This design was run with a modified .lib file in place of the original IHP SG13G2 PDK's. Gate delays, capacitances and power were changed (see the excerpt below), so these are not the results of the original IHP SG13G2. The PDK's .lef, .gds and wire RC files are unchanged.

<file path="src/rtl/axi_rd_lane_unpack.sv">
// Read-data lane unpacker: selects the addressed bytes of each 64-bit read beat,
// right-justifies them, zero-fills the rest and tags each beat with last/error status.
module axi_rd_lane_unpack #(
   parameter int ADDR_W = 32,
   parameter int LEN_W  = 8
) (
   input  logic              clk,
   input  logic              rst_n,
   input  logic              ar_valid,
   output logic              ar_ready,
   input  logic [ADDR_W-1:0] ar_addr,
   input  logic [1:0]        ar_size,
   input  logic [LEN_W-1:0]  ar_len,
   input  logic [1:0]        ar_burst,
   input  logic              r_valid,
   output logic              r_ready,
   input  logic [63:0]       r_data,
   input  logic              r_last,
   output logic              o_valid,
   input  logic              o_ready,
   output logic [63:0]       o_data,
   output logic [7:0]        o_lane,
   output logic              o_last,
   output logic              o_err
);

   typedef enum logic {IDLE = 1'b0, BUSY = 1'b1} state_t;

   state_t             state_reg, state_next;
   logic [ADDR_W-1:0]  addr_reg, addr_next;
   logic [1:0]         size_reg, size_next;
   logic [LEN_W-1:0]   len_reg, len_next;
   logic [LEN_W-1:0]   count_reg, count_next;
   logic               fixed_reg, fixed_next;
   logic               o_valid_reg, o_valid_next;
   logic [63:0]        o_data_reg, o_data_next;
   logic [7:0]         o_lane_reg, o_lane_next;
   logic               o_last_reg, o_last_next;
   logic               o_err_reg, o_err_next;

   logic               accept;
   logic [2:0]         lo;
   logic [7:0]         lane_base;
   logic [63:0]        data_mask;
   logic [ADDR_W-1:0]  step;
   logic [ADDR_W-1:0]  aligned;
   logic               beat_last;

   // Lane offset of the current beat, rounded down to the beat size.
   always_comb begin
      lo        = (addr_reg[2:0] >> size_reg) << size_reg;
      step      = ADDR_W'(4'd1 << size_reg);
      aligned   = addr_reg & ~(step - ADDR_W'(1));
      beat_last = (count_reg == len_reg);
      case (size_reg)
         2'd0:    begin lane_base = 8'h01; data_mask = 64'h0000_0000_0000_00FF; end
         2'd1:    begin lane_base = 8'h03; data_mask = 64'h0000_0000_0000_FFFF; end
         2'd2:    begin lane_base = 8'h0F; data_mask = 64'h0000_0000_FFFF_FFFF; end
         default: begin lane_base = 8'hFF; data_mask = 64'hFFFF_FFFF_FFFF_FFFF; end
      endcase
   end

   always_comb begin
      state_next   = state_reg;
      addr_next    = addr_reg;
      size_next    = size_reg;
      len_next     = len_reg;
      count_next   = count_reg;
      fixed_next   = fixed_reg;
      o_valid_next = o_valid_reg;
      o_data_next  = o_data_reg;
      o_lane_next  = o_lane_reg;
      o_last_next  = o_last_reg;
      o_err_next   = o_err_reg;

      ar_ready = (state_reg == IDLE);
      r_ready  = (state_reg == BUSY) && (!o_valid_reg || o_ready);
      accept   = r_valid && r_ready;

      case (state_reg)
         IDLE: begin
            if (ar_valid) begin
               addr_next  = ar_addr;
               size_next  = ar_size;
               len_next   = ar_len;
               fixed_next = (ar_burst == 2'b00);
               count_next = '0;
               state_next = BUSY;
            end
         end
         default: begin
            if (accept) begin
               count_next = count_reg + LEN_W'(1);
               if (!fixed_reg)
                  addr_next = aligned + step;
               // Own count ends the burst regardless of what r_last says.
               if (beat_last)
                  state_next = IDLE;
            end
         end
      endcase

      // Output stage: a new beat overwrites a draining one with no bubble.
      if (accept) begin
         o_valid_next = 1'b1;
         o_data_next  = (r_data >> {lo, 3'b000}) & data_mask;
         o_lane_next  = lane_base << lo;
         o_last_next  = beat_last;
         o_err_next   = (r_last != beat_last);
      end else if (o_ready && o_valid_reg) begin
         o_valid_next = 1'b0;
      end
   end

   always_ff @(posedge clk or negedge rst_n) begin
      if (!rst_n) begin
         state_reg   <= IDLE;
         addr_reg    <= '0;
         size_reg    <= '0;
         len_reg     <= '0;
         count_reg   <= '0;
         fixed_reg   <= 1'b0;
         o_valid_reg <= 1'b0;
         o_data_reg  <= '0;
         o_lane_reg  <= '0;
         o_last_reg  <= 1'b0;
         o_err_reg   <= 1'b0;
      end else begin
         state_reg   <= state_next;
         addr_reg    <= addr_next;
         size_reg    <= size_next;
         len_reg     <= len_next;
         count_reg   <= count_next;
         fixed_reg   <= fixed_next;
         o_valid_reg <= o_valid_next;
         o_data_reg  <= o_data_next;
         o_lane_reg  <= o_lane_next;
         o_last_reg  <= o_last_next;
         o_err_reg   <= o_err_next;
      end
   end

   assign o_valid = o_valid_reg;
   assign o_data  = o_data_reg;
   assign o_lane  = o_lane_reg;
   assign o_last  = o_last_reg;
   assign o_err   = o_err_reg;

endmodule

</file>
<file path="config.mk">
export PLATFORM = ihp-sg13g2
export DESIGN_NAME = axi_rd_lane_unpack
export DESIGN_NICKNAME = d
export VERILOG_FILES = /design/src/rtl/axi_rd_lane_unpack.sv
export SDC_FILE = /design/constraint.sdc
export NUM_CORES = 1
export LEC_CHECK = 0
export BUFFER_PORTS_ARGS = -buffer_cell sg13g2_buf_2
export CORE_MARGIN = 20
export CORE_UTILIZATION = 53
export CTS_CLUSTER_SIZE = 6
export DETAILED_ROUTE_END_ITERATION = 7
export HOLD_SLACK_MARGIN = 0.08
export LIB_FILES = /design/modified/sg13g2_stdcell_typ_1p20V_25C.lib
export PLACE_DENSITY = 0.83
export SLEW_MARGIN = 20
export SYNTH_ARGS = -nofsm -noshare
export SYNTH_HDL_FRONTEND = slang
export SYNTH_SLANG_ARGS = --single-unit
</file>
<file path="constraint.sdc">
create_clock -name clk -period 1.4 [get_ports clk]
set_input_delay 0.35 -clock clk [delete_from_list [all_inputs] [get_ports clk]]
set_output_delay 0.35 -clock clk [all_outputs]
set_load 0.05 [all_outputs]
</file>
<file path="ihp-sg13g2_excerpts/config.mk">
# Excerpt of ihp-sg13g2/config.mk
# A value set with ?= is a default, which the design's own settings replace.
export DONT_USE_CELLS += \
sg13g2_lgcp_1 \
sg13g2_sighold \
sg13g2_slgcp_1 \
sg13g2_dfrbp_2
export IO_PLACER_V ?= Metal2
export IO_PLACER_H ?= Metal3
export MIN_ROUTING_LAYER    ?= Metal2
export MAX_ROUTING_LAYER    ?= Metal5
</file>
<file path="ihp-sg13g2_excerpts/tech.lef">
# Excerpt of ihp-sg13g2/lef/sg13g2_tech.lef
LAYER Metal1
  TYPE ROUTING ;
  DIRECTION HORIZONTAL ;
  PITCH 0.42 ;
  WIDTH 0.16 ;
END Metal1
LAYER Metal2
  TYPE ROUTING ;
  DIRECTION VERTICAL ;
  PITCH 0.48 ;
  WIDTH 0.20 ;
END Metal2
LAYER Metal3
  TYPE ROUTING ;
  DIRECTION HORIZONTAL ;
  PITCH 0.42 ;
  WIDTH 0.20 ;
END Metal3
LAYER Metal4
  TYPE ROUTING ;
  DIRECTION VERTICAL ;
  PITCH 0.48 ;
  WIDTH 0.20 ;
END Metal4
LAYER Metal5
  TYPE ROUTING ;
  DIRECTION HORIZONTAL ;
  PITCH 0.42 ;
  WIDTH 0.20 ;
END Metal5
# Excerpt of ihp-sg13g2/lef/sg13g2_stdcell.lef
SITE CoreSite
  CLASS CORE ;
  SIZE 0.48 BY 3.78 ;
END CoreSite
</file>
<file path="ihp-sg13g2_excerpts/setRC.tcl">
# Excerpt of ihp-sg13g2/setRC.tcl
# kohm/um and pF/um, for estimates until the routed wires are extracted.
set_layer_rc -layer Metal2 -resistance 2.53519E-03 -capacitance 1.69121E-04
set_layer_rc -layer Metal3 -resistance 1.54329E-03 -capacitance 1.82832E-04
set_layer_rc -layer Metal4 -resistance 6.31424E-04 -capacitance 1.66454E-04
set_layer_rc -layer Metal5 -resistance 6.84051E-04 -capacitance 8.57431E-05
set_wire_rc -signal -resistance 2.07259E-03 -capacitance 1.73072E-04
set_wire_rc -clock -resistance 2.48603E-03 -capacitance 1.44812E-04
</file>
<file path="ihp-sg13g2_excerpts/modified/cells.lib">
/* modified .lib: these are not the original PDK's values */
/* Excerpt of the modified library that the flow read. Cells: for some kinds of gate, the type with
   the most instances after synthesis of the first run. It also covers part of the worst setup path
   after synthesis of the first run. Delay tables are given for some arcs of that path, cut to the
   rows and columns near its slews and loads. Further tables are examples, with their first few
   index points only. Other cells, attributes and tables are omitted. */
/* /design/modified/sg13g2_stdcell_typ_1p20V_25C.lib (modified) */
library (sg13g2_stdcell_typ_1p20V_25C) {
  delay_model : table_lookup;
  capacitive_load_unit (1,pf);
  leakage_power_unit : "1pW";
  time_unit : "1ns";
  voltage_unit : "1V";
  nom_voltage : 1.2;
  power_lut_template (POWER_7x7ds1) {
    variable_1 : input_transition_time;
    variable_2 : total_output_net_capacitance;
  }
  lu_table_template (TIMING_DELAY_7x7ds1) {
    variable_1 : input_net_transition;
    variable_2 : total_output_net_capacitance;
  }
  power_lut_template (passive_POWER_7x1ds1) {
    variable_1 : input_transition_time;
  }
  cell (sg13g2_a22oi_1) {
    area : 10.8486;
    cell_leakage_power : 102.76;
    pin (Y) {
      direction : "output";
      function : "!((A1*A2)+(B1*B2))";
      timing () {
        related_pin : "A1";
        timing_sense : negative_unate;
        timing_type : combinational;
        cell_rise (TIMING_DELAY_7x7ds1) {
          index_1 ("0.0186, 0.0966, 0.174");
          index_2 ("0.001, 0.0234, 0.039");
          values ( \
            "0.0675941, 0.231937, 0.344676", \
            "0.102535, 0.27357, 0.386775", \
            "0.123313, 0.308224, 0.422441" \
          );
        }
      }
    }
    pin (A1) {
      direction : "input";
      capacitance : 0.00328983;
    }
    pin (A2) {
      direction : "input";
      capacitance : 0.00328143;
    }
    pin (B1) {
      direction : "input";
      capacitance : 0.00322014;
    }
    pin (B2) {
      direction : "input";
      capacitance : 0.00319631;
    }
  }
  cell (sg13g2_and2_1) {
    area : 9.072;
    cell_leakage_power : 103.208;
    pin (X) {
      direction : "output";
      function : "(A*B)";
      timing () {
        related_pin : "A";
        timing_sense : positive_unate;
        timing_type : combinational;
        cell_rise (TIMING_DELAY_7x7ds1) {
          index_1 ("0.0186, 0.0966, 0.174");
          index_2 ("0.001, 0.0234, 0.039");
          values ( \
            "0.0861867, 0.175607, 0.232421", \
            "0.128033, 0.218719, 0.275434", \
            "0.155494, 0.247254, 0.304262" \
          );
        }
      }
    }
    pin (A) {
      direction : "input";
      capacitance : 0.00226288;
    }
    pin (B) {
      direction : "input";
      capacitance : 0.00225715;
    }
  }
  cell (sg13g2_buf_1) {
    area : 7.2576;
    cell_leakage_power : 111.42;
    pin (X) {
      direction : "output";
      function : "A";
      timing () {
        related_pin : "A";
        timing_sense : positive_unate;
        timing_type : combinational;
        cell_rise (TIMING_DELAY_7x7ds1) {
          index_1 ("0.0186, 0.0966, 0.174");
          index_2 ("0.001, 0.0234, 0.039");
          values ( \
            "0.0352876, 0.0818736, 0.112813", \
            "0.0589118, 0.105952, 0.136941", \
            "0.0736895, 0.121253, 0.152184" \
          );
        }
      }
    }
    pin (A) {
      direction : "input";
      capacitance : 0.00215022;
    }
  }
  cell (sg13g2_dfrbpq_1) {
    area : 48.9888;
    cell_leakage_power : 423.728;
    pin (Q) {
      direction : "output";
      function : "IQ";
      timing () {
        related_pin : "CLK";
        timing_sense : non_unate;
        timing_type : rising_edge;
        cell_rise (TIMING_DELAY_7x7ds1) {
          index_1 ("0.0186, 0.0966");
          index_2 ("0.001, 0.0234, 0.039");
          values ( \
            "0.117234, 0.166167, 0.198654", \
            "0.145412, 0.194776, 0.227351" \
          );
        }
      }
    }
    pin (CLK) {
      direction : "input";
      capacitance : 0.00282507;
      internal_power () {
        rise_power (passive_POWER_7x1ds1) {
          index_1 ("0.0186, 0.0966, 0.174");
          values ( \
            "0.0156865, 0.0151379, 0.0151754" \
          );
        }
      }
    }
    pin (D) {
      direction : "input";
      capacitance : 0.00144801;
    }
    pin (RESET_B) {
      direction : "input";
      capacitance : 0.00518839;
    }
    ff (IQ,IQN) {
      clear : "RESET_B'";
      clocked_on : "CLK";
      next_state : "D";
    }
  }
  cell (sg13g2_inv_1) {
    area : 5.4432;
    cell_leakage_power : 97.0249;
    pin (Y) {
      direction : "output";
      function : "!(A)";
      timing () {
        related_pin : "A";
        timing_sense : negative_unate;
        timing_type : combinational;
        cell_rise (TIMING_DELAY_7x7ds1) {
          index_1 ("0.0186, 0.0966, 0.174");
          index_2 ("0.001, 0.0234, 0.039");
          values ( \
            "0.0199478, 0.08235, 0.124293", \
            "0.0386384, 0.123558, 0.167172", \
            "0.0479755, 0.156199, 0.2049" \
          );
        }
      }
    }
    pin (A) {
      direction : "input";
      capacitance : 0.00263805;
    }
  }
  cell (sg13g2_mux2_1) {
    area : 18.144;
    cell_leakage_power : 238.949;
    pin (X) {
      direction : "output";
      function : "(!S*A0)+(S*A1)";
      timing () {
        related_pin : "A0";
        timing_sense : positive_unate;
        timing_type : combinational;
        cell_rise (TIMING_DELAY_7x7ds1) {
          index_1 ("0.0186, 0.0966");
          index_2 ("0.001, 0.0234");
          values ( \
            "0.0583219, 0.110455", \
            "0.0845385, 0.136917" \
          );
        }
      }
      internal_power () {
        related_pin : "S";
        rise_power (POWER_7x7ds1) {
          index_1 ("0.0186, 0.0966");
          index_2 ("0.001, 0.0234");
          values ( \
            "0.0087137, 0.00907908", \
            "0.00862601, 0.00897286" \
          );
        }
      }
    }
    pin (A0) {
      direction : "input";
      capacitance : 0.00225225;
    }
    pin (A1) {
      direction : "input";
      capacitance : 0.00233653;
    }
    pin (S) {
      direction : "input";
      capacitance : 0.00409075;
    }
  }
  cell (sg13g2_nand2_1) {
    area : 7.2576;
    cell_leakage_power : 59.3093;
    pin (Y) {
      direction : "output";
      function : "!(A*B)";
      timing () {
        related_pin : "A";
        timing_sense : negative_unate;
        timing_type : combinational;
        cell_rise (TIMING_DELAY_7x7ds1) {
          index_1 ("0.0186, 0.0966");
          index_2 ("0.001, 0.0234, 0.039");
          values ( \
            "0.0154482, 0.059065, 0.0884653", \
            "0.0297198, 0.0880688, 0.118518" \
          );
        }
      }
    }
    pin (A) {
      direction : "input";
      capacitance : 0.00227988;
    }
    pin (B) {
      direction : "input";
      capacitance : 0.00235271;
    }
  }
  cell (sg13g2_nor2_1) {
    area : 7.2576;
    cell_leakage_power : 97.8497;
    pin (Y) {
      direction : "output";
      function : "!(A+B)";
      timing () {
        related_pin : "B";
        timing_sense : negative_unate;
        timing_type : combinational;
        cell_rise (TIMING_DELAY_7x7ds1) {
          index_1 ("0.0186, 0.0966");
          index_2 ("0.0234, 0.039, 0.0648");
          values ( \
            "0.214892, 0.330211, 0.519914", \
            "0.260081, 0.375528, 0.565962" \
          );
        }
      }
    }
    pin (A) {
      direction : "input";
      capacitance : 0.00237173;
    }
    pin (B) {
      direction : "input";
      capacitance : 0.00227687;
    }
  }
  cell (sg13g2_nor2b_1) {
    area : 9.072;
    pin (Y) {
      direction : "output";
      function : "!(A+!B_N)";
      timing () {
        related_pin : "A";
        timing_sense : negative_unate;
        timing_type : combinational;
        cell_fall (TIMING_DELAY_7x7ds1) {
          index_1 ("0.0186, 0.0966");
          index_2 ("0.001, 0.0234, 0.039");
          values ( \
            "0.0279871, 0.094352, 0.13851", \
            "0.0551414, 0.153329, 0.201322" \
          );
        }
      }
    }
    pin (A) {
      direction : "input";
      capacitance : 0.00228031;
    }
    pin (B_N) {
      direction : "input";
      capacitance : 0.00176743;
    }
  }
  cell (sg13g2_o21ai_1) {
    area : 9.072;
    cell_leakage_power : 192.493;
    pin (Y) {
      direction : "output";
      function : "!((A1+A2)*B1)";
      timing () {
        related_pin : "A1";
        timing_sense : negative_unate;
        timing_type : combinational;
        cell_rise (TIMING_DELAY_7x7ds1) {
          index_1 ("0.0186, 0.0966");
          index_2 ("0.001, 0.0234, 0.039");
          values ( \
            "0.0695152, 0.232572, 0.344223", \
            "0.0991622, 0.266273, 0.378219" \
          );
        }
      }
      internal_power () {
        related_pin : "B1";
        rise_power (POWER_7x7ds1) {
          index_1 ("0.0186, 0.0966, 0.174");
          index_2 ("0.001, 0.0234");
          values ( \
            "0.00179519, 0.00233957", \
            "0.00163261, 0.00208938", \
            "0.00178979, 0.00193604" \
          );
        }
      }
    }
    pin (A1) {
      direction : "input";
      capacitance : 0.00262981;
    }
    pin (A2) {
      direction : "input";
      capacitance : 0.00260567;
    }
    pin (B1) {
      direction : "input";
      capacitance : 0.00250351;
    }
  }
  cell (sg13g2_or3_1) {
    area : 12.7008;
    cell_leakage_power : 120.704;
    pin (X) {
      direction : "output";
      function : "(A+B+C)";
      timing () {
        related_pin : "A";
        timing_sense : positive_unate;
        timing_type : combinational;
        cell_rise (TIMING_DELAY_7x7ds1) {
          index_1 ("0.0186, 0.0966");
          index_2 ("0.001, 0.0234");
          values ( \
            "0.0684298, 0.140129", \
            "0.111769, 0.183886" \
          );
        }
      }
    }
    pin (A) {
      direction : "input";
      capacitance : 0.00186785;
    }
    pin (B) {
      direction : "input";
      capacitance : 0.00181989;
    }
    pin (C) {
      direction : "input";
      capacitance : 0.00173022;
    }
  }
  cell (sg13g2_xor2_1) {
    area : 14.5152;
    cell_leakage_power : 188.513;
    pin (X) {
      direction : "output";
      function : "(A^B)";
      timing () {
        related_pin : "A";
        timing_sense : non_unate;
        timing_type : combinational;
        cell_rise (TIMING_DELAY_7x7ds1) {
          index_1 ("0.0186, 0.0966");
          index_2 ("0.001, 0.0234, 0.039");
          values ( \
            "0.0405211, 0.13156, 0.193913", \
            "0.0602643, 0.154399, 0.216955" \
          );
        }
      }
    }
    pin (A) {
      direction : "input";
      capacitance : 0.00419405;
    }
    pin (B) {
      direction : "input";
      capacitance : 0.003749;
    }
  }
}
</file>
# results with the modified .lib
== Yosys cells after proc, flatten, opt, wreduce, memory -nomap -nowiden ==
Cells that the tools add are included.
Word-level totals
  ROM bits: 0
  register bits: 127
  memory bits (writable): 0
  latch bits: 0
  input port bits: 114
  memories kept: 0
Cells by class
  shift operators: 5
  divide/modulo/power cells: 0
  bitwise gates (word level): 4
  eq/ne operators: 6
  reductions and logical operators: 12
  multiply operators: 0
  $add $sub $neg: 3
  magnitude comparators: 0
  muxes and demuxes: 15
Operator list (count)
  64-bit one-hot mux with 3 select lines: 1
  32-bit two-way mux: 4
  64-bit AND: 1
  64-bit by 6-bit >> shifter with 64-bit output: 1
  32-bit adder: 1
  32-bit AND: 1
  32-bit inverter: 1
  1-bit by 2-bit left shift with 32-bit output (first input constant): 1
  32-bit by 1-bit subtractor with 32-bit output (second input constant): 1
  8-bit two-way mux: 3
  8-bit one-hot mux with 3 select lines: 1
  8-bit by 1-bit adder with 8-bit output (second input constant): 1
  8-bit equality test: 1
  8-bit by 3-bit left shift with 8-bit output: 1
  1-bit two-way mux: 6
  2-bit logical NOT: 2
  2-bit AND reduction: 2
  2-bit nonzero test: 2
  1-bit logical AND: 3
  3-bit AND reduction: 1
  3-bit by 2-bit left shift with 3-bit output: 1
  3-bit by 2-bit >> shifter with 3-bit output: 1
  2-bit by 1-bit equality test with 1-bit output (second input constant): 1
  2-bit equality test (second input constant): 1
  other kinds (6): 6

== Depth between registers and ports, before layout ==
Gate-level depths: netlist of the first run.
  depth after elaboration: 8
  depth in mapped cells: 9

== Worst setup path after synthesis of the first run ==
Ideal clock, no wire load.
  path type: input -> output
  start point: input port o_ready
  end point: output port r_ready
  slack: 224 ps
  stages: 2
  arrival: 826 ps
  cells stage by stage: nor2b_1 nor2_1
Between the ends
  longest elaborated chain between the ends: 2
RTL lines
  start: declaration: RTL line 20  | input logic o_ready,
  1-bit logical OR: RTL line 77  | r_ready = (state_reg == BUSY) && (!o_valid_reg || o_ready);
  1-bit logical AND: RTL line 77
  end: declaration: RTL line 16  | output logic r_ready,
Every way passes these cells.

== Worst setup path after layout of the first run ==
  start point: register size_reg[1]
  end point: register o_data_reg[13], in the netlist o_data[13]
Between the ends
  longest elaborated chain between the ends: 4
RTL lines
  start: declaration: RTL line 31  | logic [1:0] size_reg, size_next;
  start signal: assignment: RTL line 131  | size_reg <= size_next;
  3-bit by 2-bit >> shifter with 3-bit output: RTL line 51  | lo = (addr_reg[2:0] >> size_reg) << size_reg;
  3-bit by 2-bit left shift with 3-bit output: RTL line 51
  64-bit by 6-bit >> shifter with 64-bit output: RTL line 106  | o_data_next = (r_data >> {lo, 3'b000}) & data_mask;
  64-bit AND (*): RTL line 106
  end signal: assignment: RTL line 136  | o_data_reg <= o_data_next;
  end: declaration: RTL line 36  | logic [63:0] o_data_reg, o_data_next;
Mark *: on every way between the ends. The rest lies on a longest branch, timed or not.
A chain may end at the register's enable or synchronous reset.

== Use of the excerpt's cells after synthesis of the first run ==
Cells by type
  dfrbpq_1: count 98, area 4800.9 um^2
  mux2_1: count 75, area 1360.8 um^2
  o21ai_1: count 73, area 662.3 um^2
  inv_1: count 67, area 364.7 um^2
  nand2_1: count 38, area 275.8 um^2
  a22oi_1: count 27, area 292.9 um^2
  buf_1: count 26, area 188.7 um^2
  xor2_1: count 14, area 203.2 um^2
  nor2_1: count 13, area 94.3 um^2
  nor2b_1: count 7, area 63.5 um^2
  and2_1: count 6, area 54.4 um^2
  or3_1: count 1, area 12.7 um^2
  types not in the excerpt (19): count 126, area 1431.6 um^2
  total: count 571, area 9805.8 um^2

== Worst setup path after synthesis of the first run, arc by arc ==
Ideal clock, no wire load.
Launch
  path type: input -> output
  arrival at the input port: 0.3500 ns
Arc by arc
  nor2b_1: pins A->Y, edge in and out rise->fall, input transition 0.0000 ns, load capacitance 0.0091 pF, cell delay 0.0426 ns, output arrival 0.3926 ns
  nor2_1: pins B->Y, edge in and out fall->rise, input transition 0.0565 ns, load capacitance 0.0500 pF, cell delay 0.4333 ns, output arrival 0.8259 ns
At the end point
  arrival: 0.8259 ns
  required time: 1.0500 ns
  slack: 0.2241 ns

# results with the modified .lib
==> run_results.csv, run 1 <==
group,metric,value,unit
floorplanning,design.core.area,18000,sq um
logic_synthesis,yosysTopAreaCell,"dfrbpq_1",
power,powerDensity,1230,nW/um^2
logic_synthesis,avgSynthCellArea,17.2,sq um
cts,cts.sinks,98,
power,p_leak,391,nW
global_routing,grt_first_pass_wirelength,36900,um
sta,period_needed,1.21,ns
logic_synthesis,synth_area_leaders,"dfrbpq_1 (49%), mux2_1 (14%), o21ai_1 (6.8%), inv_1 (3.7%), nand3_1 (3.2%)",
cts,cts_tree,"built",
sta,hold_ws,0.217,ns
run_status,outcome,"complete, but fails checks",
sta,finClkSkew,0.00572,ns
worst_setup_path,end_kind,"flip-flop",
floorplanning,tap_cells,0,
route,drtIter0Drc,347,
floorplanning,die_area,31000,sq um
sta,tightest_slew,0.276,ns
cts,cts-root-buf,"buf_4",
power,power,14.6,mW
logic_synthesis,synth_nets,685,
global_routing,grt_util_all_layers,0.106,
sta,hold_violations,0,
worst_setup_path,reg2reg_setup_slack,0.19,ns
route,drcViolationCount,0,
power,intPower,10.4,mW
power,irDropWorstVdd,11400,uV
worst_hold_path,hold_path_end,"o_data[28]",
logic_synthesis,yosys_warnings,1,
route,antenna_left,0,
worst_setup_path,reg2reg_depth,8,
route,metal3_length,11300,um
flow_run,cap_violations,0,
worst_setup_path,path_class,"flip-flop to flip-flop",
logic_synthesis,syn_area,9810,sq um
finish,layout-drive-gt1-share,0.239,
route,vias,5073,
placed_design,hpwl,20400,um
finish,area_growth,20.7,%
power,p_clk_frac,0.119,
finish,num_antenna_cells,0,
sta,drv_fanout,1,
power,combPwrFrac,0.338,
logic_synthesis,ys_ff_latch,98,
cts,clockBufferDepth,2,
placed_design,gp_congestion,0.602,
worst_setup_path,r2r_start,"size_reg[1]",
finish,final_cell_mix,"buf_2 (167), dfrbpq_1 (98), inv_1 (81), buf_1 (77), mux2_1 (75)",
floorplanning,ios,191,
floorplanning,start_util,0.546,
global_routing,antenna_found_initial,0,
cts,cts_resized,0,
route,dr.pass1.iters,4,
route,wl_metal2,12000,um
power,switching_power,4.18,mW
logic_synthesis,seq_area_frac_synth,0.490,
cts,clock_latency,0.23,ns
route,wl_per_cell,31.0,um
route,wl_metal4,1400,um
worst_hold_path,min_from,"o_data[28]",
cts,clk_pin_slew,0.02,ns
placed_design,place.port_buffers,161,
route,viasPerCell,6.36,
cts,cts_hold_buffers,0,
run_status,violations,"max-fanout violations",
global_routing,grt_max_degree,17,
logic_synthesis,yosysTopAreaCellShare,0.490,
sta,setup_viol,0,
logic_synthesis,synth_cell_types,31,
sta,fin_tns_setup,0,ns
global_routing,grt_overflow_total,0,
floorplanning,die_h,176,um
finish,final_nets,900,
finish,final_common_cell,"buf_2",
cts,cts_max_level,4,
sta,period_share,0.866,
power,switching_share,0.287,
floorplanning,dieWidth,176,um
floorplanning,row_count,35,
sta,slew-limit-headroom,0.890,
sta,rsz0062_at_grt,"no",
sta,clock.fmax,825,MHz
worst_setup_path,r2r-end,"o_data[13]",
worst_hold_path,hold_class,"flip-flop to flip-flop",
worst_setup_path,arrival,1.34,ns
sta,final_max_slew_viol_count,0,
route,wirelength,24700,um
cts,cts_inserted_buffers,17,
logic_synthesis,syn-instance-count,571,
cts,cts_setup_buffers,0,
power,p_seq_frac,0.543,
worst_setup_path,crit_fanout,8,
worst_hold_path,whs_path_depth,2,
worst_setup_path,worstSetupStartpointType,"flip-flop",
global_routing,grt_pass1_vias,5055,
worst_setup_path,cp.required,1.53,ns
finish,largest_reg_flops,64,
-- cell usage after synthesis, drive strengths merged --
cell type  count
mux2          75
nand3         35
nor3           7
buf           48
and2           6
nor4           9
a21o          11
o21ai         73
nor2b          8
nand4          5
xnor2          2
a21oi         12
a221oi        11
inv           68
dfrbpq        98
nor2          15
nand2         38
xor2          14
or3            1
or2            1
nand2b         6
a22oi         27
and3           1
-- per-layer routing --
metal   GRT usage  part of all wire
Metal4    0.00323             0.057
Metal3      0.166              0.46
Metal2      0.265              0.49
Metal5          0                 0
-- cells by family (layout without fill, tap and decap cells) --
family	count (synthesis)	in the layout	share of synthesized area
AOI/OAI and AO/OA	134	134	0.139
and+or+nand+nor	132	132	0.119
buffers and inverters	116	343	0.0899
DFF	98	98	0.490
muxes	75	75	0.139
xor gates and xnor gates	16	16	0.0237
-- metrics by stage --
step / worst slack, ns / cells / cell area (sq um) / util
CTS: 0.204 / 798 / 11800 / 0.659
global route: 0.0843 / 798 / 11800 / 0.659
detailed placement: 0.160 / 767 / 11400 / 0.633
finish: 0.188 / 798 / 11800 / 0.659
floorplan: 0.224 / 571 / 9810 / -
global placement: 0.197 / 767 / 11400 / 0.633
-- power by group through the flow --
stage / Sequential (mW) / Combinational, mW / Clock (mW)
finish: 7.91 / 4.91 / 1.73
global route: 7.99 / 5.23 / 1.85
CTS: 7.91 / 4.89 / 1.75
detailed placement: 7.94 / 4.87 / 0
global placement: 7.90 / 4.79 / 0
floorplan: 9.09 / 2.27 / 0
-- worst max-delay path: stages, from the launching register on --
cell	delay, ns
dfrbpq_1	0.18
buf_2	0.09
nor2b_1	0.07
buf_1	0.09
buf_2	0.12
mux2_1	0.16
a21o_1	0.18
a22oi_1	0.15
o21ai_1	0.08
-- how the worst max path moves through the flow --
| stage | startpoint | to | depth (start not counted) |
|---|---|---|---|
| 4_1_cts | addr_reg[0] | o_data[7] | 7 |
| 2_1_floorplan | o_ready | r_ready | 2 |
| 6_report | size_reg[1] | o_data[13] | 8 |
| 3_3_place_gp | o_ready | o_data[52] | 9 |
| 3_5_place_dp | o_ready | o_data[53] | 9 |
| 5_1_grt | addr_reg[0] | o_data[3] | 7 |
-- cell type report --
type | count | area [sq um]
clock inverters | 14 | 76.2
flip-flops and latches | 98 | 4800
multi-input cells | 357 | 4120
fillers | 868 | 6130
inverters | 68 | 372
clock buffers | 17 | 392
repair buffers | 244 | 2070
(Power assumes the default switching activity.)
==> run 2, diff against run 1 <==
==> constraint.sdc (replaced) <==
create_clock -name clk -period 1.4 [get_ports clk]
set_input_delay 0.07 -clock clk [delete_from_list [all_inputs] [get_ports clk]]
set_output_delay 0.07 -clock clk [all_outputs]
set_load 0.05 [all_outputs]
# results with the modified .lib
==> run 2 against run 1 <==
Against the previous run:
- global-route usage rose by 0.64 points
- largest cell class unchanged
- the run still ends with max-fanout violations unresolved
- non-clock buffer count rose by 41
- clock skew rose by 0.0017 ns
- design area rose by 6.1%
- via count rose by 6.9%
- die area did not move
- sequential power barely moved
- flip-flop and latch count did not move
- cell count rose by 5.1%
- critical path depth fell by 1
==> run_results.csv, run 2 (same netlist as run 1, synthesis figures left out) <==
group,metric,value,unit
run_status,outcome,"complete, but fails checks",
run_status,violations,"max-fanout violations",
worst_setup_path,arrival,1.41,ns
worst_hold_path,hold_class,"input port to flip-flop",
global_routing,antenna_found_initial,0,
sta,slew-limit-headroom,0.881,
worst_setup_path,crit_fanout,8,
power,intPower,10.5,mW
power,switching_share,0.290,
floorplanning,die_h,176,um
global_routing,grt_overflow_total,0,
cts,cts_resized,0,
finish,final_common_cell,"buf_2",
worst_setup_path,cp.required,1.52,ns
route,antenna_left,0,
finish,instances_no_fill,839,
floorplanning,row_count,35,
sta,clock.fmax,777,MHz
placed_design,hpwl,20400,um
cts,clk_pin_slew,0.02,ns
cts,cts-root-buf,"buf_4",
power,p_leak,371,nW
finish,num_antenna_cells,0,
placed_design,dp_cells,763,
route,dr.pass1.iters,5,
cts,cts_tree,"built",
sta,final_max_slew_viol_count,0,
finish,largest_reg_flops,64,
sta,period_share,0.919,
sta,drv_fanout,1,
route,drcViolationCount,0,
worst_setup_path,r2r_start,"addr_reg[0]",
power,p_seq_frac,0.536,
finish,final_util,0.699,
worst_setup_path,path_class,"flip-flop to flip-flop",
global_routing,grt_first_pass_wirelength,38600,um
power,p_clk_frac,0.119,
global_routing,grt_max_degree,17,
route,wirelength,26600,um
cts,cts_max_level,4,
global_routing,grt_pass1_vias,5247,
worst_hold_path,min_from,"r_data[16]",
floorplanning,tap_cells,0,
power,combPwrFrac,0.345,
global_routing,grt-busiest-layer,"Metal2",
sta,finClkSkew,0.00746,ns
global_routing,use_metal3,0.167,
global_routing,grt_util_all_layers,0.112,
route,vias,5423,
route,viasPerCell,6.46,
floorplanning,start_util,0.546,
cts,clock_latency,0.23,ns
placed_design,place_area,11400,sq um
cts,cts.sinks,98,
global_routing,use_metal4,0.00557,
finish,layout-drive-gt1-share,0.231,
cts,cts_inserted_buffers,17,
sta,rsz0062_at_grt,"no",
global_routing,gr-usage-metal2,0.291,
route,drtIter0Drc,317,
worst_setup_path,end_kind,"flip-flop",
sta,hold_violations,0,
route,wl_per_cell,31.7,um
worst_setup_path,crit_start,"addr_reg[0]",
sta,period_needed,1.29,ns
power,irDropWorstVdd,18500,uV
cts,cts_hold_buffers,43,
placed_design,gp_congestion,0.600,
floorplanning,ios,191,
floorplanning,die_area,31000,sq um
finish,area_growth,28.1,%
power,switching_power,4.27,mW
cts,clockBufferDepth,2,
sta,setup_viol,0,
floorplanning,dieWidth,176,um
power,power,14.7,mW
flow_run,cap_violations,0,
sta,fin_tns_setup,0,ns
worst_setup_path,worstSetupStartpointType,"flip-flop",
placed_design,place.port_buffers,161,
finish,final_cell_mix,"buf_2 (167), dfrbpq_1 (98), inv_1 (81), mux2_1 (75), o21ai_1 (73)",
floorplanning,design.core.area,18000,sq um
finish,final_nets,941,
sta,tightest_slew,0.298,ns
cts,cts_setup_buffers,0,
power,powerDensity,1170,nW/um^2
finish,final_cell_area,12600,sq um
## run 2: metrics by stage
step                      setup slack [ns]  hold WS (ns)
after global placement               0.243         0.200
after detailed placement             0.165         0.199
after CTS                            0.166        0.0806
after floorplan                      0.387         0.143
after global routing                0.0678        0.0877
final                                0.113        0.0839
## run 2: power groups by stage
stage	registers (mW)	clock network (mW)	logic (mW)
after detailed placement	7.93	0	4.91
after global routing	7.98	1.88	5.38
after CTS	7.89	1.76	5.03
after global placement	7.89	0	4.81
final	7.90	1.75	5.08
after floorplan	9.09	0	2.27
## run 2: worst paths after layout
| kind | to | depth (start not counted) | slack [ns] |
|---|---|---|---|
| worst max-delay path | o_data[7] | 7 | 0.11 |
| worst min-delay path | o_data[16] | 4 | 0.08 |
| worst max register to register | o_data[7] | 7 | 0.11 |
| worst min register to register | o_data[28] | 2 | 0.22 |
| max in group asynchronous | o_data[57] | 5 | 0.69 |
| min in group asynchronous | count_reg[0] | 2 | 0.28 |
## run 2: critical path, cell delays in order, from the launching register on
cell,delay (ns)
dfrbpq_1,0.20
nand2b_2,0.12
nor2_2,0.11
buf_2,0.12
buf_2,0.10
mux2_1,0.13
a221oi_1,0.27
a22oi_1,0.12
## run 2: final cells by class
class / instances / area [sq um]
multi-input combinational: 357 / 4120
fill: 828 / 5410
timing repair buffer: 285 / 2800
sequential: 98 / 4800
inverter: 68 / 372
clock inverter: 14 / 76.2
clock buffer: 17 / 392
## run 2: routing by layer
layer / routed length, um / share of wire / vias up
Metal5: 0 / 0 / -
Metal4: 1780 / 0.067 / 0
Metal3: 11500 / 0.43 / 280
Metal2: 13300 / 0.50 / 2571
Metal1: - / - / 2572
==> run 3, diff against run 2 <==
--- a/config.mk
+++ b/config.mk
@@ -13,6 +13,7 @@
 export HOLD_SLACK_MARGIN = 0.08
 export LIB_FILES = /design/modified/sg13g2_stdcell_typ_1p20V_25C.lib
 export PLACE_DENSITY = 0.83
+export REMOVE_ABC_BUFFERS = 1
 export SLEW_MARGIN = 20
 export SYNTH_ARGS = -nofsm -noshare
 export SYNTH_HDL_FRONTEND = slang
# results with the modified .lib
==> run 3 against run 2 <==
Against the previous run:
- the run still ends with max-fanout violations unresolved
- worst setup slack improved by 0.033 ns
- sequential power about the same
- non-clock buffer count decreased by 3
- clock power about the same
- critical path depth unchanged
- clock-buffer cell count unchanged
- worst hold slack improved by 0.021 ns
- power decreased by 0.72%
- flip-flop and latch count unchanged
- clock skew decreased by 0.0049 ns
- sequential share of layout area increased by 0.14 points
- critical endpoint is now o_data[30]
- largest cell class unchanged
- highest routed layer is now Metal5
==> run_results.csv, run 3 (same netlist as run 1, synthesis figures left out) <==
group,metric,value,unit
finish,area_growth,27.7,%
floorplanning,tap_cells,0,
floorplanning,die_h,176,um
floorplanning,design.core.area,18000,sq um
worst_setup_path,arrival,1.37,ns
floorplanning,die_area,31000,sq um
cts,cts_inserted_buffers,17,
placed_design,place_area,11300,sq um
worst_setup_path,crit_chain,"buf_1, and2_1, nor2b_1, buf_1, and2_1, a21oi_1, o21ai_1",
route,wirelength,25600,um
sta,clock.fmax,798,MHz
run_status,violations,"max-fanout violations",
run_status,outcome,"complete, but fails checks",
cts,clock_latency,0.22,ns
cts,cts.sinks,98,
cts,clk_pin_slew,0.03,ns
route,dr.pass1.iters,5,
route,drcViolationCount,0,
global_routing,grt_first_pass_wirelength,38400,um
power,powerDensity,1170,nW/um^2
worst_setup_path,worstSetupStartpointType,"flip-flop",
sta,rsz0062_at_grt,"no",
route,vias,5235,
finish,final_nets,938,
route,wl_metal4,1070,um
finish,layout-drive-gt1-share,0.221,
cts,cts_hold_buffers,46,
route,viasPerCell,6.26,
cts,clockBufferDepth,2,
floorplanning,dieWidth,176,um
sta,drv_fanout,1,
sta,period_share,0.896,
sta,period_needed,1.25,ns
worst_setup_path,crit_fanout,8,
sta,setup_viol,0,
cts,cts_max_level,4,
finish,num_antenna_cells,0,
finish,final_common_cell,"buf_2",
global_routing,grt_util_all_layers,0.110,
route,wl_metal2,13500,um
cts,cts_tree,"built",
route,antenna_left,0,
sta,final_max_slew_viol_count,0,
floorplanning,start_util,0.546,
power,irDropWorstVdd,11200,uV
finish,final_cell_area,12500,sq um
placed_design,gp_congestion,0.587,
global_routing,grt_max_degree,17,
sta,slew-limit-headroom,0.889,
placed_design,hpwl,19500,um
finish,instances_no_fill,836,
worst_hold_path,hold_class,"input port to flip-flop",
worst_setup_path,path_delay_family,"simple AND/OR/NAND/NOR gates",
worst_setup_path,path_class,"flip-flop to flip-flop",
placed_design,place.port_buffers,161,
global_routing,antenna_found_initial,0,
sta,hold_violations,0,
cts,cts_resized,0,
sta,finClkSkew,0.00256,ns
worst_setup_path,slowest_delay,0.23,ns
route,wl_per_cell,30.6,um
global_routing,grt_overflow_total,0,
sta,tightest_slew,0.279,ns
power,p_leak,372,nW
route,drtIter0Drc,318,
cts,cts-root-buf,"buf_4",
worst_setup_path,crit_slowest_cell,"and2_1",
finish,final_cell_mix,"buf_2 (161), dfrbpq_1 (98), inv_1 (81), mux2_1 (75), buf_1 (75)",
placed_design,dp_cells,759,
worst_setup_path,cp.required,1.52,ns
floorplanning,ios,191,
flow_run,cap_violations,0,
worst_setup_path,end_kind,"flip-flop",
cts,cts_setup_buffers,0,
global_routing,grt_pass1_vias,5362,
worst_setup_path,critPathBufInv,2,
route,metal3_length,11000,um
finish,largest_reg_flops,64,
floorplanning,row_count,35,
==> run 3: report_power, final <==
group	switching, mW	internal, mW
Sequential	0.415	7.47
Clock	0.719	1.02
Combinational	3.08	1.92
==> run 3: final timing paths <==
kind,start,end,slack (ns),depth (start not counted)
max in group asynchronous,rst_n,o_data[33],0.76,4
setup reg to reg,size_reg[1],o_data[30],0.15,7
setup / recovery,size_reg[1],o_data[30],0.15,7
hold / removal,r_data[42],o_data[42],0.10,4
hold reg to reg,o_data[14],o_data[14],0.22,2
min in group asynchronous,rst_n,o_data[14],0.27,2
==> run 3: worst reg2reg max path, stage by stage, from the launching register on <==
cell	delay, ns
dfrbpq_1	0.15
buf_1	0.09
and2_1	0.23
nor2b_1	0.18
buf_1	0.16
and2_1	0.16
a21oi_1	0.05
o21ai_1	0.13
==> run 3: layout make-up <==
cell class | count | area [sq um]
Clock buffer | 17 | 392
Clock inverter | 14 | 76.2
Fill cell | 821 | 5450
Inverter | 68 | 372
Multi-Input combinational cell | 357 | 4120
Sequential cell | 98 | 4800
Timing Repair Buffer | 282 | 2760
==> run 3: stage by stage <==
| stage | power, mW | util | hold WS, ns | setup TNS, ns | worst slack, ns |
|---|---|---|---|---|---|
| after floorplan | 11.0 | - | 0.143 | -12.28 | -0.484 |
| after global placement | 12.6 | 0.629 | 0.202 | 0 | 0.236 |
| after detailed placement | 12.8 | 0.629 | 0.204 | 0 | 0.187 |
| after CTS | 14.6 | 0.697 | 0.0807 | 0 | 0.175 |
| after global routing | 15.1 | 0.697 | 0.0934 | 0 | 0.0592 |
| final | 14.6 | 0.697 | 0.105 | 0 | 0.146 |
==> run 3: per-layer routing <==
| layer | track usage | vias to the layer above | share of wire |
|---|---|---|---|
| Metal1 | - | 2566 | - |
| Metal4 | 0.000587 | 2 | 0.042 |
| Metal3 | 0.164 | 185 | 0.43 |
| Metal5 | 0 | - | 0.00023 |
| Metal2 | 0.288 | 2482 | 0.53 |
